$ cat config.mk
export PLATFORM = asap7
export DESIGN_NAME = rx_l3_dispatch
export DESIGN_NICKNAME = d
export VERILOG_FILES = /design/src/rtl/rx_l3_dispatch.sv
export SDC_FILE = /design/constraint.sdc
export NUM_CORES = 1
export LEC_CHECK = 0
export CAP_MARGIN = 20
export CORE_AREA = 1 1 12.6 12.8
export CORNER = BC
export CTS_BUF_LIST = BUFx16f_ASAP7_75t_R
export CTS_CLUSTER_DIAMETER = 10
export DETAILED_ROUTE_END_ITERATION = 8
export DIE_AREA = 0 0 13.6 13.8
export DONT_BUFFER_PORTS = 1
export PLACE_DENSITY_LB_ADDON = 0.08
export SYNTH_ARGS = -nofsm -noshare
export SYNTH_HDL_FRONTEND = slang
export SYNTH_SLANG_ARGS = --single-unit
$ cat constraint.sdc
# times in ps, capacitances in fF
create_clock -name RX_CLK -period 430 [get_ports RX_CLK]
set_clock_uncertainty 10 [all_clocks]
set_input_delay 43 -clock RX_CLK [delete_from_list [all_inputs] [get_ports RX_CLK]]
set_output_delay 43 -clock RX_CLK [all_outputs]
set_load 3 [all_outputs]
$ cat src/rtl/rx_l3_dispatch.sv
// Receive-side L3 dispatcher: EtherType steering, IPv4 header sanity and pad trimming.
// Optional ARP path enabled by defining RX_ARP_EN.
module rx_l3_dispatch #(
  parameter int OCT   = 8,
  parameter int CNT_W = 16
) (
  input  logic             RX_CLK,
  input  logic             rst_n,
  input  logic [15:0]      rx_ethertype,
  input  logic             rx_mac_valid,
  input  logic [OCT-1:0]   rx_mac_data,
  output logic             rx_payload_ipv4,
`ifdef RX_ARP_EN
  output logic             rx_payload_arp,
`endif
  output logic [OCT-1:0]   rx_payload,
  output logic             rx_ipv4_done,
  output logic             rx_ipv4_err,
  output logic [CNT_W-1:0] rx_drop_cnt
);

  // state | meaning
  // SKIP  | discard a frame in flight at reset release
  // IDLE  | wait for first byte, dispatch on EtherType
  // HDR   | IPv4 bytes 1..3, latch Total Length
  // BODY  | forward until Total Length bytes sent
  // PAD   | discard Ethernet padding
  // ARP   | forward whole ARP frame (RX_ARP_EN only)
  // DROP  | discard rest of rejected frame
  typedef enum logic [2:0] {
    S_SKIP, S_IDLE, S_HDR, S_BODY, S_PAD,
`ifdef RX_ARP_EN
    S_ARP,
`endif
    S_DROP
  } state_t;

  state_t           r_state, w_state_nxt;
  logic             r_ipv4, w_ipv4_nxt;
  logic             r_arp, w_arp_nxt;
  logic [OCT-1:0]   r_payload, w_payload_nxt;
  logic [15:0]      r_cnt, w_cnt_nxt;
  logic [15:0]      r_tl, w_tl_nxt;
  logic [3:0]       r_ihl, w_ihl_nxt;
  logic             r_done_pend, r_done, w_done_set;
  logic             r_err_pend, r_err, w_err_set, w_trunc;
  logic             w_drop;
  logic [CNT_W-1:0] r_drop_cnt;
  logic [15:0]      w_tl_full;

  assign w_tl_full = {r_tl[15:8], rx_mac_data[7:0]};

  always_comb begin
    w_state_nxt   = r_state;
    w_ipv4_nxt    = 1'b0;
    w_arp_nxt     = 1'b0;
    w_payload_nxt = r_payload;
    w_cnt_nxt     = r_cnt;
    w_tl_nxt      = r_tl;
    w_ihl_nxt     = r_ihl;
    w_done_set    = 1'b0;
    w_err_set     = 1'b0;
    w_trunc       = 1'b0;
    w_drop        = 1'b0;
    case (r_state)
      S_SKIP: if (!rx_mac_valid) w_state_nxt = S_IDLE;
      S_IDLE: begin
        if (rx_mac_valid) begin
          if (rx_ethertype == 16'h0800) begin
            if (rx_mac_data[7:4] == 4'd4 && rx_mac_data[3:0] >= 4'd5) begin
              w_ipv4_nxt    = 1'b1;
              w_payload_nxt = rx_mac_data;
              w_cnt_nxt     = 16'd1;
              w_ihl_nxt     = rx_mac_data[3:0];
              w_state_nxt   = S_HDR;
            end else begin
              w_drop      = 1'b1;
              w_state_nxt = S_DROP;
            end
          end
`ifdef RX_ARP_EN
          else if (rx_ethertype == 16'h0806) begin
            w_arp_nxt     = 1'b1;
            w_payload_nxt = rx_mac_data;
            w_state_nxt   = S_ARP;
          end
`endif
          else begin
            w_drop      = 1'b1;
            w_state_nxt = S_DROP;
          end
        end
      end
      S_HDR: begin
        if (!rx_mac_valid) begin
          w_trunc     = 1'b1;
          w_drop      = 1'b1;
          w_state_nxt = S_IDLE;
        end else begin
          w_ipv4_nxt    = 1'b1;
          w_payload_nxt = rx_mac_data;
          w_cnt_nxt     = r_cnt + 16'd1;
          if (r_cnt == 16'd2) begin
            w_tl_nxt = {rx_mac_data[7:0], r_tl[7:0]};
          end else if (r_cnt == 16'd3) begin
            w_tl_nxt = w_tl_full;
            // Header longer than the datagram claims: byte 3 still goes out, then abort
            if (w_tl_full < {10'd0, r_ihl, 2'b00}) begin
              w_err_set   = 1'b1;
              w_drop      = 1'b1;
              w_state_nxt = S_DROP;
            end else begin
              w_state_nxt = S_BODY;
            end
          end
        end
      end
      S_BODY: begin
        if (!rx_mac_valid) begin
          w_trunc     = 1'b1;
          w_drop      = 1'b1;
          w_state_nxt = S_IDLE;
        end else begin
          w_ipv4_nxt    = 1'b1;
          w_payload_nxt = rx_mac_data;
          w_cnt_nxt     = r_cnt + 16'd1;
          if (r_cnt + 16'd1 == r_tl) begin
            w_done_set  = 1'b1;
            w_state_nxt = S_PAD;
          end
        end
      end
`ifdef RX_ARP_EN
      S_ARP: begin
        if (rx_mac_valid) begin
          w_arp_nxt     = 1'b1;
          w_payload_nxt = rx_mac_data;
        end else begin
          w_state_nxt = S_IDLE;
        end
      end
`endif
      S_PAD, S_DROP: if (!rx_mac_valid) w_state_nxt = S_IDLE;
      default: w_state_nxt = S_SKIP;
    endcase
  end

  always_ff @(posedge RX_CLK or negedge rst_n) begin
    if (!rst_n) begin
      r_state     <= S_SKIP;
      r_ipv4      <= 1'b0;
      r_arp       <= 1'b0;
      r_payload   <= '0;
      r_cnt       <= 16'd0;
      r_tl        <= 16'd0;
      r_ihl       <= 4'd0;
      r_done_pend <= 1'b0;
      r_done      <= 1'b0;
      r_err_pend  <= 1'b0;
      r_err       <= 1'b0;
      r_drop_cnt  <= '0;
    end else begin
      r_state     <= w_state_nxt;
      r_ipv4      <= w_ipv4_nxt;
      r_arp       <= w_arp_nxt;
      r_payload   <= w_payload_nxt;
      r_cnt       <= w_cnt_nxt;
      r_tl        <= w_tl_nxt;
      r_ihl       <= w_ihl_nxt;
      r_done_pend <= w_done_set;
      r_done      <= r_done_pend;
      r_err_pend  <= w_err_set;
      r_err       <= r_err_pend | w_trunc;
      if (w_drop && r_drop_cnt != '1) r_drop_cnt <= r_drop_cnt + CNT_W'(1);
    end
  end

  assign rx_payload_ipv4 = r_ipv4;
`ifdef RX_ARP_EN
  assign rx_payload_arp  = r_arp;
`endif
  assign rx_payload      = r_payload;
  assign rx_ipv4_done    = r_done;
  assign rx_ipv4_err     = r_err;
  assign rx_drop_cnt     = r_drop_cnt;

`ifndef RX_ARP_EN
  logic w_unused;
  assign w_unused = r_arp;
`endif

endmodule
==> flow_metrics.tcl, run 1 <==
set metrics [dict create \
    grt_pass1_wl_um 1860 \
    die_h_um 13.8 \
    fin_util_pct 49.8 \
    synth_top_area_share_pct 43.7 \
    period_share_pct 74.6 \
    hold_violations 0 \
    yosysMostFrequentCell "DFFASRHQNx1" \
    routabilityCongestion 0.569 \
    hpwl_um 844 \
    fmax_mhz 3120 \
    hold_path.class "input port to register" \
    drt_pass1_iterations 4 \
    async_flop_share_pct 100 \
    synth-seq-area-share_pct 43.7 \
    synthesis.area_um2 59.0 \
    tns_ps 0 \
    worstMarginPinSlew_ps 125 \
    clockRootBuffer "BUFx16f" \
    cts_made_buffers 9 \
    yosysTopAreaCell "DFFASRHQNx1" \
    p_total_mw 1.11 \
    area_growth_syn_to_layout_pct 13.4 \
    ios 54 \
    fillers 736 \
    fp.dieW_um 13.6 \
    powerDensity_nw_per_um2 16600 \
    max_cap_viol_count 0 \
    avgSynthCellArea_um2 0.144 \
    ys_warn_count 1 \
    wl_m2_um 483 \
    rows 43 \
    cts-htree-levels 3 \
    wl_m3_um 560 \
    rsz0062_at_grt "false" \
    pre_cts_slack_ps 105 \
    yosys_most_used_dff "DFFASRHQNx1" \
    crit_arrival_ps 333 \
    diodes 0 \
    drv_slew 0 \
    nets 503 \
    synth_seq_cells 68 \
    seqCellArea_um2 25.8 \
    setup_viol 0 \
    finalCriticalPeriod_ps 321 \
    dieArea_um2 188 \
    io_buffers 0 \
    globalRouteTotalUtil_pct 7.89 \
    grt_max_degree 69 \
    cp.required_ps 442 \
    crit_path_end_kind "register" \
    clkLatencyLatePin_ps 38 \
    cts_sinks 68 \
    clock_path_buffers 2 \
    path_max_fanout 11 \
    vias 4033 \
    p_leak_nw 34.2 \
    cts_tree "built" \
    dr_wl_m4_um 113 \
    first_global_vias 3630 \
    wire_per_inst_um 2.10 \
    grt.overflow.total 0 \
    start_util_pct 43.9 \
    multi_input_area_um2 28.9 \
    synth_common_cells "DFFASRHQNx1, INVx1, OA21x2" \
    core_area_um2 134 \
    ir_worst_vdd_uv 6310 \
    max-slew-margin-rel_pct 60.8 \
    drt_iter0_markers 132 \
    fin_ws_ps 109 \
    synth.area.top_cells "DFFASRHQNx1, OA21x2, XNOR2x2, NAND2x1, INVx1" \
    netlist-cell-type-count 37 \
    outcome "finished, final reports clean" \
    drc 0 \
    start_kind "register" \
    clkTransAtPathRegs_ps 9 \
    viasPerCell 7.11 \
    drtAntennaViolNets 0 \
    wl_um 1190 \
    critPathKind "register to register" \
    synthCells 410 \
    drive_above_1_share_pct 23.9 \
]
-- where the power goes --
part	internal, mW	switching [mW]
Clock	0.195	0.112
Sequential	0.299	0.0994
Combinational	0.203	0.198
-- stage by stage --
stage | cell area [µm²] | hold slack, ps | cells
after floorplan | 61.9 | 16.1 | 477
after global placement | 62.6 | 22.0 | 541
after detailed placement | 62.6 | 22.1 | 541
after CTS | 66.5 | 1.47 | 566
after global routing | 66.9 | 3.23 | 567
final | 66.9 | 3.04 | 567
-- state kept, by name (all words and copies together), names as in the netlist, 3 cells and up --
register,flops
r_ihl,4
rx_drop_cnt,16
rx_payload,8
r_cnt,16
r_tl,16
r_state,3
-- what timing repair did --
action / CTS / global route
hold buffers: 9 / 0
hold endpoints to repair: 96 / 0
gates resized for setup: 0 / 0
setup buffers: 0 / 0
-- cell type report --
class                      count  share of cell area, %
timing repair buffer          11                   1.59
clock inverter                 7                  0.654
inverter                      53                   3.47
multi-input combinational    265                   43.2
clock buffer                   9                   4.32
sequential                    68                   38.6
tie                           68                   4.45
tap                           86                   3.75
-- cells in the final DEF, fill, tap and decap left out, drive strengths merged --
cell type,netlist,routed
INV,53,60
AND4,9,9
AO31,2,2
AO32,3,3
OA21,39,39
OR2,8,8
NAND3,2,2
OAI21,13,13
OAI22,3,3
XOR2,2,2
OA211,6,6
AND3,15,15
NOR3,4,4
OR3,21,21
AO21,24,24
AO22,1,1
OA22,2,2
AOI211,2,2
NOR2,12,12
AND5,4,4
AOI21,5,5
XNOR2,26,26
OR5,6,6
AOI221,1,1
BUF,23,20
DFFASRHQN,68,68
OR4,17,17
AND2,8,8
NAND2,30,30
TIEHI,1,68
-- worst paths after layout --
check	from	end	slack, ps	cells past startpoint
min in group asynchronous	rst_n	r_cnt[15]	12	1
min reg2reg	r_done_pend	rx_ipv4_done	22	1
max reg2reg	r_cnt[1]	r_state[2]	109	7
max in group asynchronous	rst_n	rx_drop_cnt[15]	332	2
min	rx_mac_valid	rx_ipv4_err	3	2
max	r_cnt[1]	r_state[2]	109	7
-- metal layers --
metal,global-route usage (%),vias up,share of wire (%)
M4,3.28,33,9.5
M1,-,1459,-
M5,2.39,0,2.9
M6,0,0,0
M2,18.5,2306,41
M7,0,-,0
M3,14.9,235,47
-- cells by family (layout without fill, tap and decap cells) --
family,Yosys count,count (layout),share of synthesized area (%)
DFF,68,68,43.7
buffers and inverters,76,80,7.20
AOI/OAI and AO/OA,101,101,18.9
other,1,68,0.0742
xor gates and xnor gates,28,28,7.76
and+or+nand+nor,136,136,22.4
-- worst max-delay path, cell delays in order, from the launching register on --
cell	delay, ps
DFFASRHQNx1	65
OR4x1	59
OR3x1	50
NOR2x1	19
XNOR2x2	23
AND5x1	32
AO21x2	23
AO32x1	20
Power figures use the tool's default switching activity.
==> run 2, diff against run 1 <==
==> constraint.sdc (replaced) <==
# times in ps, capacitances in fF
create_clock -name RX_CLK -period 260 [get_ports RX_CLK]
set_clock_uncertainty 10 [all_clocks]
set_input_delay 26 -clock RX_CLK [delete_from_list [all_inputs] [get_ports RX_CLK]]
set_output_delay 26 -clock RX_CLK [all_outputs]
set_load 3 [all_outputs]
==> flow_metrics.tcl, run 2 (synthesized netlist as in run 1, its figures left out) <==
set metrics [dict create \
    cts_made_buffers 9 \
    worstMarginPinSlew_ps 100 \
    rsz0062_at_grt "true" \
    hold_violations 0 \
    crit_path_end_kind "register" \
    grt.overflow.total 0 \
    ios 54 \
    globalRouteTotalUtil_pct 8.79 \
    hpwl_um 917 \
    max-slew-margin-rel_pct 68.6 \
    clkLatencyLatePin_ps 38 \
    crit_path_max_incr_delay_ps 44 \
    fmax_mhz 3850 \
    ir_worst_vdd_uv 9290 \
    cts-htree-levels 3 \
    io_buffers 0 \
    path_max_fanout 6 \
    start_util_pct 43.9 \
    crit_chain "OR5x1, OR5x1, OR3x1, OR2x2, OAI22x1, BUFx3, OR3x1, XNOR2x2" \
    fin_ws_ps 0.121 \
    dieArea_um2 188 \
    worst-path-buf-inv 1 \
    r2r_end "rx_drop_cnt[11]" \
    outcome "finished, final reports clean" \
    finalCriticalPeriod_ps 260 \
    final_cell_mix "DFFASRHQNx1, TIEHIx1, BUFx3, INVx1, OA21x2" \
    rrSetupSlack_ps 0.1 \
    vias 4322 \
    cp.required_ps 274 \
    clockRootBuffer "BUFx16f" \
    grt_pass1_wl_um 2040 \
    clock_path_buffers 2 \
    cts_sinks 68 \
    r2r_start "rx_drop_cnt[3]" \
    start_kind "register" \
    drt_pass1_iterations 4 \
    drt_iter0_markers 57 \
    die_h_um 13.8 \
    ff2ff_path_depth 8 \
    powerDensity_nw_per_um2 27500 \
    clkTransAtPathRegs_ps 8 \
    p_leak_nw 43.2 \
    drive_above_1_share_pct 36.4 \
    hold-path-endpoint "r_state[1]" \
    crit_arrival_ps 273 \
    wl_um 1300 \
    hold_path.class "input port to register" \
    p_total_mw 2.06 \
    core_area_um2 134 \
    routabilityCongestion 0.564 \
    diodes 0 \
    wire_per_inst_um 1.99 \
    cp_top_family "simple AND/OR/NAND/NOR gates" \
    grt_max_degree 69 \
    pre_cts_slack_ps -0.733 \
    first_global_vias 3891 \
    min-delay-start "rx_mac_valid" \
    critPathKind "register to register" \
    viasPerCell 6.60 \
    nets 591 \
    area_growth_syn_to_layout_pct 26.8 \
    setup_viol 0 \
    drc 0 \
    drtAntennaViolNets 0 \
    drv_slew 0 \
    rows 43 \
    crit_slowest_cell "DFFASRHQNx1" \
    period_share_pct 100 \
    fp.dieW_um 13.6 \
    min_path_cells 3 \
    max_cap_viol_count 0 \
    cts_tree "built" \
]
[run 2: power breakdown]
group          internal (mW)  switching, mW  total [mW]
clock                  0.323          0.185       0.508
sequential             0.494         0.0851       0.579
combinational          0.511          0.461       0.972
[run 2: timing repair]
action                                  CTS  global route
pin swaps                                 1            18
resized for setup                         0             4
endpoints found under the hold margin    97             3
endpoints found under the setup margin    3            12
hold buffers                             27             1
setup buffers                             2            17
[run 2: cell type report]
type / instances / area, µm²
fillers: 761 / 59.4
multi-input cells: 265 / 29.2
flip-flops and latches: 68 / 25.8
repair buffers: 99 / 8.72
tie cells: 68 / 2.97
clock buffers: 9 / 2.89
well taps: 86 / 2.51
inverters: 53 / 2.32
clock inverters: 7 / 0.437
[run 2: worst register-to-register path: stages (launching register included)]
cell	delay, ps
DFFASRHQNx1	44
OR5x1	37
OR5x1	38
OR3x1	26
OR2x2	20
OAI22x1	14
BUFx3	21
OR3x1	17
XNOR2x2	22
[run 2: worst max-delay path by stage]
stage	startpoint	endpoint	slack [ps]	cells after the start
after CTS	rx_drop_cnt[2]	rx_drop_cnt[11]	0.2	8
after detailed placement	r_cnt[4]	r_state[1]	-0.7	8
after floorplan	rx_drop_cnt[1]	rx_drop_cnt[3]	-18	8
final	rx_drop_cnt[3]	rx_drop_cnt[11]	0.1	8
after global placement	rx_drop_cnt[3]	rx_drop_cnt[11]	0.9	8
after global routing	rx_drop_cnt[3]	rx_drop_cnt[11]	-7	8
[run 2: per-stage QoR]
step	std cells	TNS [ps]	hold slack, ps	util [%]	cell area [µm²]
final	655	0	3.40	55.7	74.8
after global routing	655	-24.0	2.49	55.7	74.8
after CTS	637	0	1.09	54.2	72.7
after detailed placement	592	-1.43	4.72	50.1	67.3
after global placement	592	0	5.02	50.1	67.3
after floorplan	477	-142	-0.903	-	62.0
[run 2: routing by layer]
layer / routed length (µm) / global-route usage (%)
M2: 517 / 20.7
M6: 0 / 0
M3: 632 / 16.6
M5: 40 / 3.03
M7: 0 / 0
M4: 113 / 3.13
==> run 3, diff against run 2 <==
--- a/config.mk
+++ b/config.mk
@@ -5,13 +5,14 @@
 export SDC_FILE = /design/constraint.sdc
 export NUM_CORES = 1
 export LEC_CHECK = 0
+export ABC_AREA = 0
 export CAP_MARGIN = 20
-export CORE_AREA = 1 1 12.6 12.8
+export CORE_AREA = 1 1 9.8 16.5
 export CORNER = BC
 export CTS_BUF_LIST = BUFx16f_ASAP7_75t_R
 export CTS_CLUSTER_DIAMETER = 10
 export DETAILED_ROUTE_END_ITERATION = 8
-export DIE_AREA = 0 0 13.6 13.8
+export DIE_AREA = 0 0 10.8 17.5
 export DONT_BUFFER_PORTS = 1
 export PLACE_DENSITY_LB_ADDON = 0.08
 export SYNTH_ARGS = -nofsm -noshare
==> flow_metrics.tcl, run 3 (synthesized netlist as in run 1, its figures left out) <==
set metrics [dict create \
    rsz0062_at_grt "true" \
    worstMarginPinSlew_ps 255 \
    fp.dieW_um 10.8 \
    hpwl_um 977 \
    placed_area_um2 68.3 \
    hold_violations 0 \
    period_share_pct 100 \
    ff2ff_path_depth 8 \
    diodes 0 \
    crit_path_end_kind "register" \
    fin_util_pct 56.0 \
    rrSetupSlack_ps -0.4 \
    globalRouteTotalUtil_pct 8.91 \
    viasPerCell 6.30 \
    io_buffers 0 \
    r2r_end "r_state[2]" \
    grt.overflow.total 0 \
    clkTransAtPathRegs_ps 9 \
    switching_share_pct 35.3 \
    seq_power_share_pct 27.7 \
    pre_cts_slack_ps -3.73 \
    startpoint "r_cnt[4]" \
    drc 0 \
    outcome "finished, violations left" \
    share_comb_of_total_power_pct 48.3 \
    cts_tree "built" \
    nets 592 \
    first_global_vias 4132 \
    r2r_start "r_cnt[4]" \
    internal_power_mw 1.34 \
    wl_m3_um 787 \
    hold-path-endpoint "r_state[1]" \
    core_area_um2 135 \
    crit_slowest_cell "DFFASRHQNx1" \
    dieArea_um2 189 \
    p_sw_uw 728 \
    max_cap_viol_count 0 \
    p_leak_nw 43.2 \
    wl_um 1330 \
    crit_arrival_ps 273 \
    p_total_mw 2.06 \
    cp.required_ps 273 \
    tns_ps -0.448 \
    final_cell_count_no_fill 684 \
    drv_slew 0 \
    vias 4312 \
    drt_iter0_markers 68 \
    start_util_pct 43.8 \
    ios 54 \
    cts_made_buffers 9 \
    topRoutingLayerUsed "M5" \
    fmax_mhz 3840 \
    critPathKind "register to register" \
    path_max_fanout 4 \
    max-slew-margin-rel_pct 20.3 \
    ir_worst_vdd_uv 6420 \
    start_kind "register" \
    min_path_cells 3 \
    die_h_um 17.5 \
    place_inst 622 \
    drive_above_1_share_pct 36.3 \
    setup_viol 1 \
    wire_per_inst_um 1.94 \
    cts-htree-levels 3 \
    clock_path_buffers 2 \
    crit_path_max_incr_delay_ps 49 \
    wl_m2_um 406 \
    grt_max_degree 69 \
    dr_wl_m4_um 83 \
    final_cell_mix "DFFASRHQNx1, TIEHIx1, BUFx3, INVx1, OA21x2" \
    hold_path.class "input port to register" \
    clkPwrFrac_pct 24.0 \
    area_growth_syn_to_layout_pct 28.0 \
    violations "setup timing" \
    cts_sinks 68 \
    drt_pass1_iterations 4 \
    drtAntennaViolNets 0 \
    powerDensity_nw_per_um2 27400 \
    design_area_um2 75.5 \
    min-delay-start "rx_mac_valid" \
    fin_ws_ps -0.448 \
    grt_pass1_wl_um 2060 \
    clockRootBuffer "BUFx16f" \
    rows 57 \
    routabilityCongestion 0.545 \
    clkLatencyLatePin_ps 38 \
    hold_slack_ps 6.22 \
    crit_chain "OR3x2, BUFx3, OR3x1, OR2x2, XNOR2x2, AND5x2, AO21x2, AO32x1" \
    finalCriticalPeriod_ps 260 \
]
-- run 3: cell count changes in the layout (fill, tap and decap cells not counted), sizes merged --
cell / change
BUF: +1
-- run 3: power groups by stage --
| stage | logic [mW] | clock network, mW | registers (mW) |
|---|---|---|---|
| final | 0.997 | 0.495 | 0.572 |
| after global routing | 1.04 | 0.511 | 0.579 |
| after floorplan | 0.705 | 0 | 0.584 |
| after detailed placement | 0.873 | 0 | 0.585 |
| after global placement | 0.866 | 0 | 0.585 |
| after CTS | 0.943 | 0.499 | 0.579 |
-- run 3: layout make-up --
type / instances / area (µm²)
clock buffers: 9 / 2.89
clock inverters: 7 / 0.365
fillers: 697 / 59.2
inverters: 53 / 2.32
multi-input cells: 265 / 29.1
flip-flops and latches: 68 / 25.8
well taps: 114 / 3.32
tie cells: 68 / 2.97
repair buffers: 100 / 8.69
-- run 3: worst max path at each step --
stage	endpoint	slack, ps	cells after the start
6_report	r_state[2]	-0.4	8
5_1_grt	r_state[2]	-4	8
4_1_cts	r_state[1]	0.2	8
3_5_place_dp	rx_drop_cnt[11]	-4	8
3_3_place_gp	rx_drop_cnt[11]	-1	8
2_1_floorplan	rx_drop_cnt[3]	-18	8
-- run 3: routing by layer --
layer | vias to the layer above | global-route usage (%)
M4 | 40 | 2.42
M3 | 181 | 21.5
M5 | 0 | 2.87
M1 | 1636 | -
M2 | 2455 | 15.9
M7 | - | 0
M6 | 0 | 0
-- run 3: timing repair --
| action | in CTS | in global routing |
|---|---|---|
| hold buffers | 27 | 0 |
| cloned | 0 | 1 |
| resized for setup | 3 | 2 |
| endpoints found under the hold margin | 97 | 0 |
| setup buffers | 4 | 14 |
| pin swaps | 6 | 19 |
| endpoints found under the setup margin | 5 | 10 |
-- run 3: critical path, delay by kind of cell, from the launching register on --
| family | cells | cell delay [ps] |
|---|---|---|
| and+or+nand+nor | 4 | 110 |
| DFF | 1 | 49 |
| AOI/OAI and AO/OA | 2 | 37 |
| xor gates and xnor gates | 1 | 21 |
| buffers and inverters | 1 | 16 |
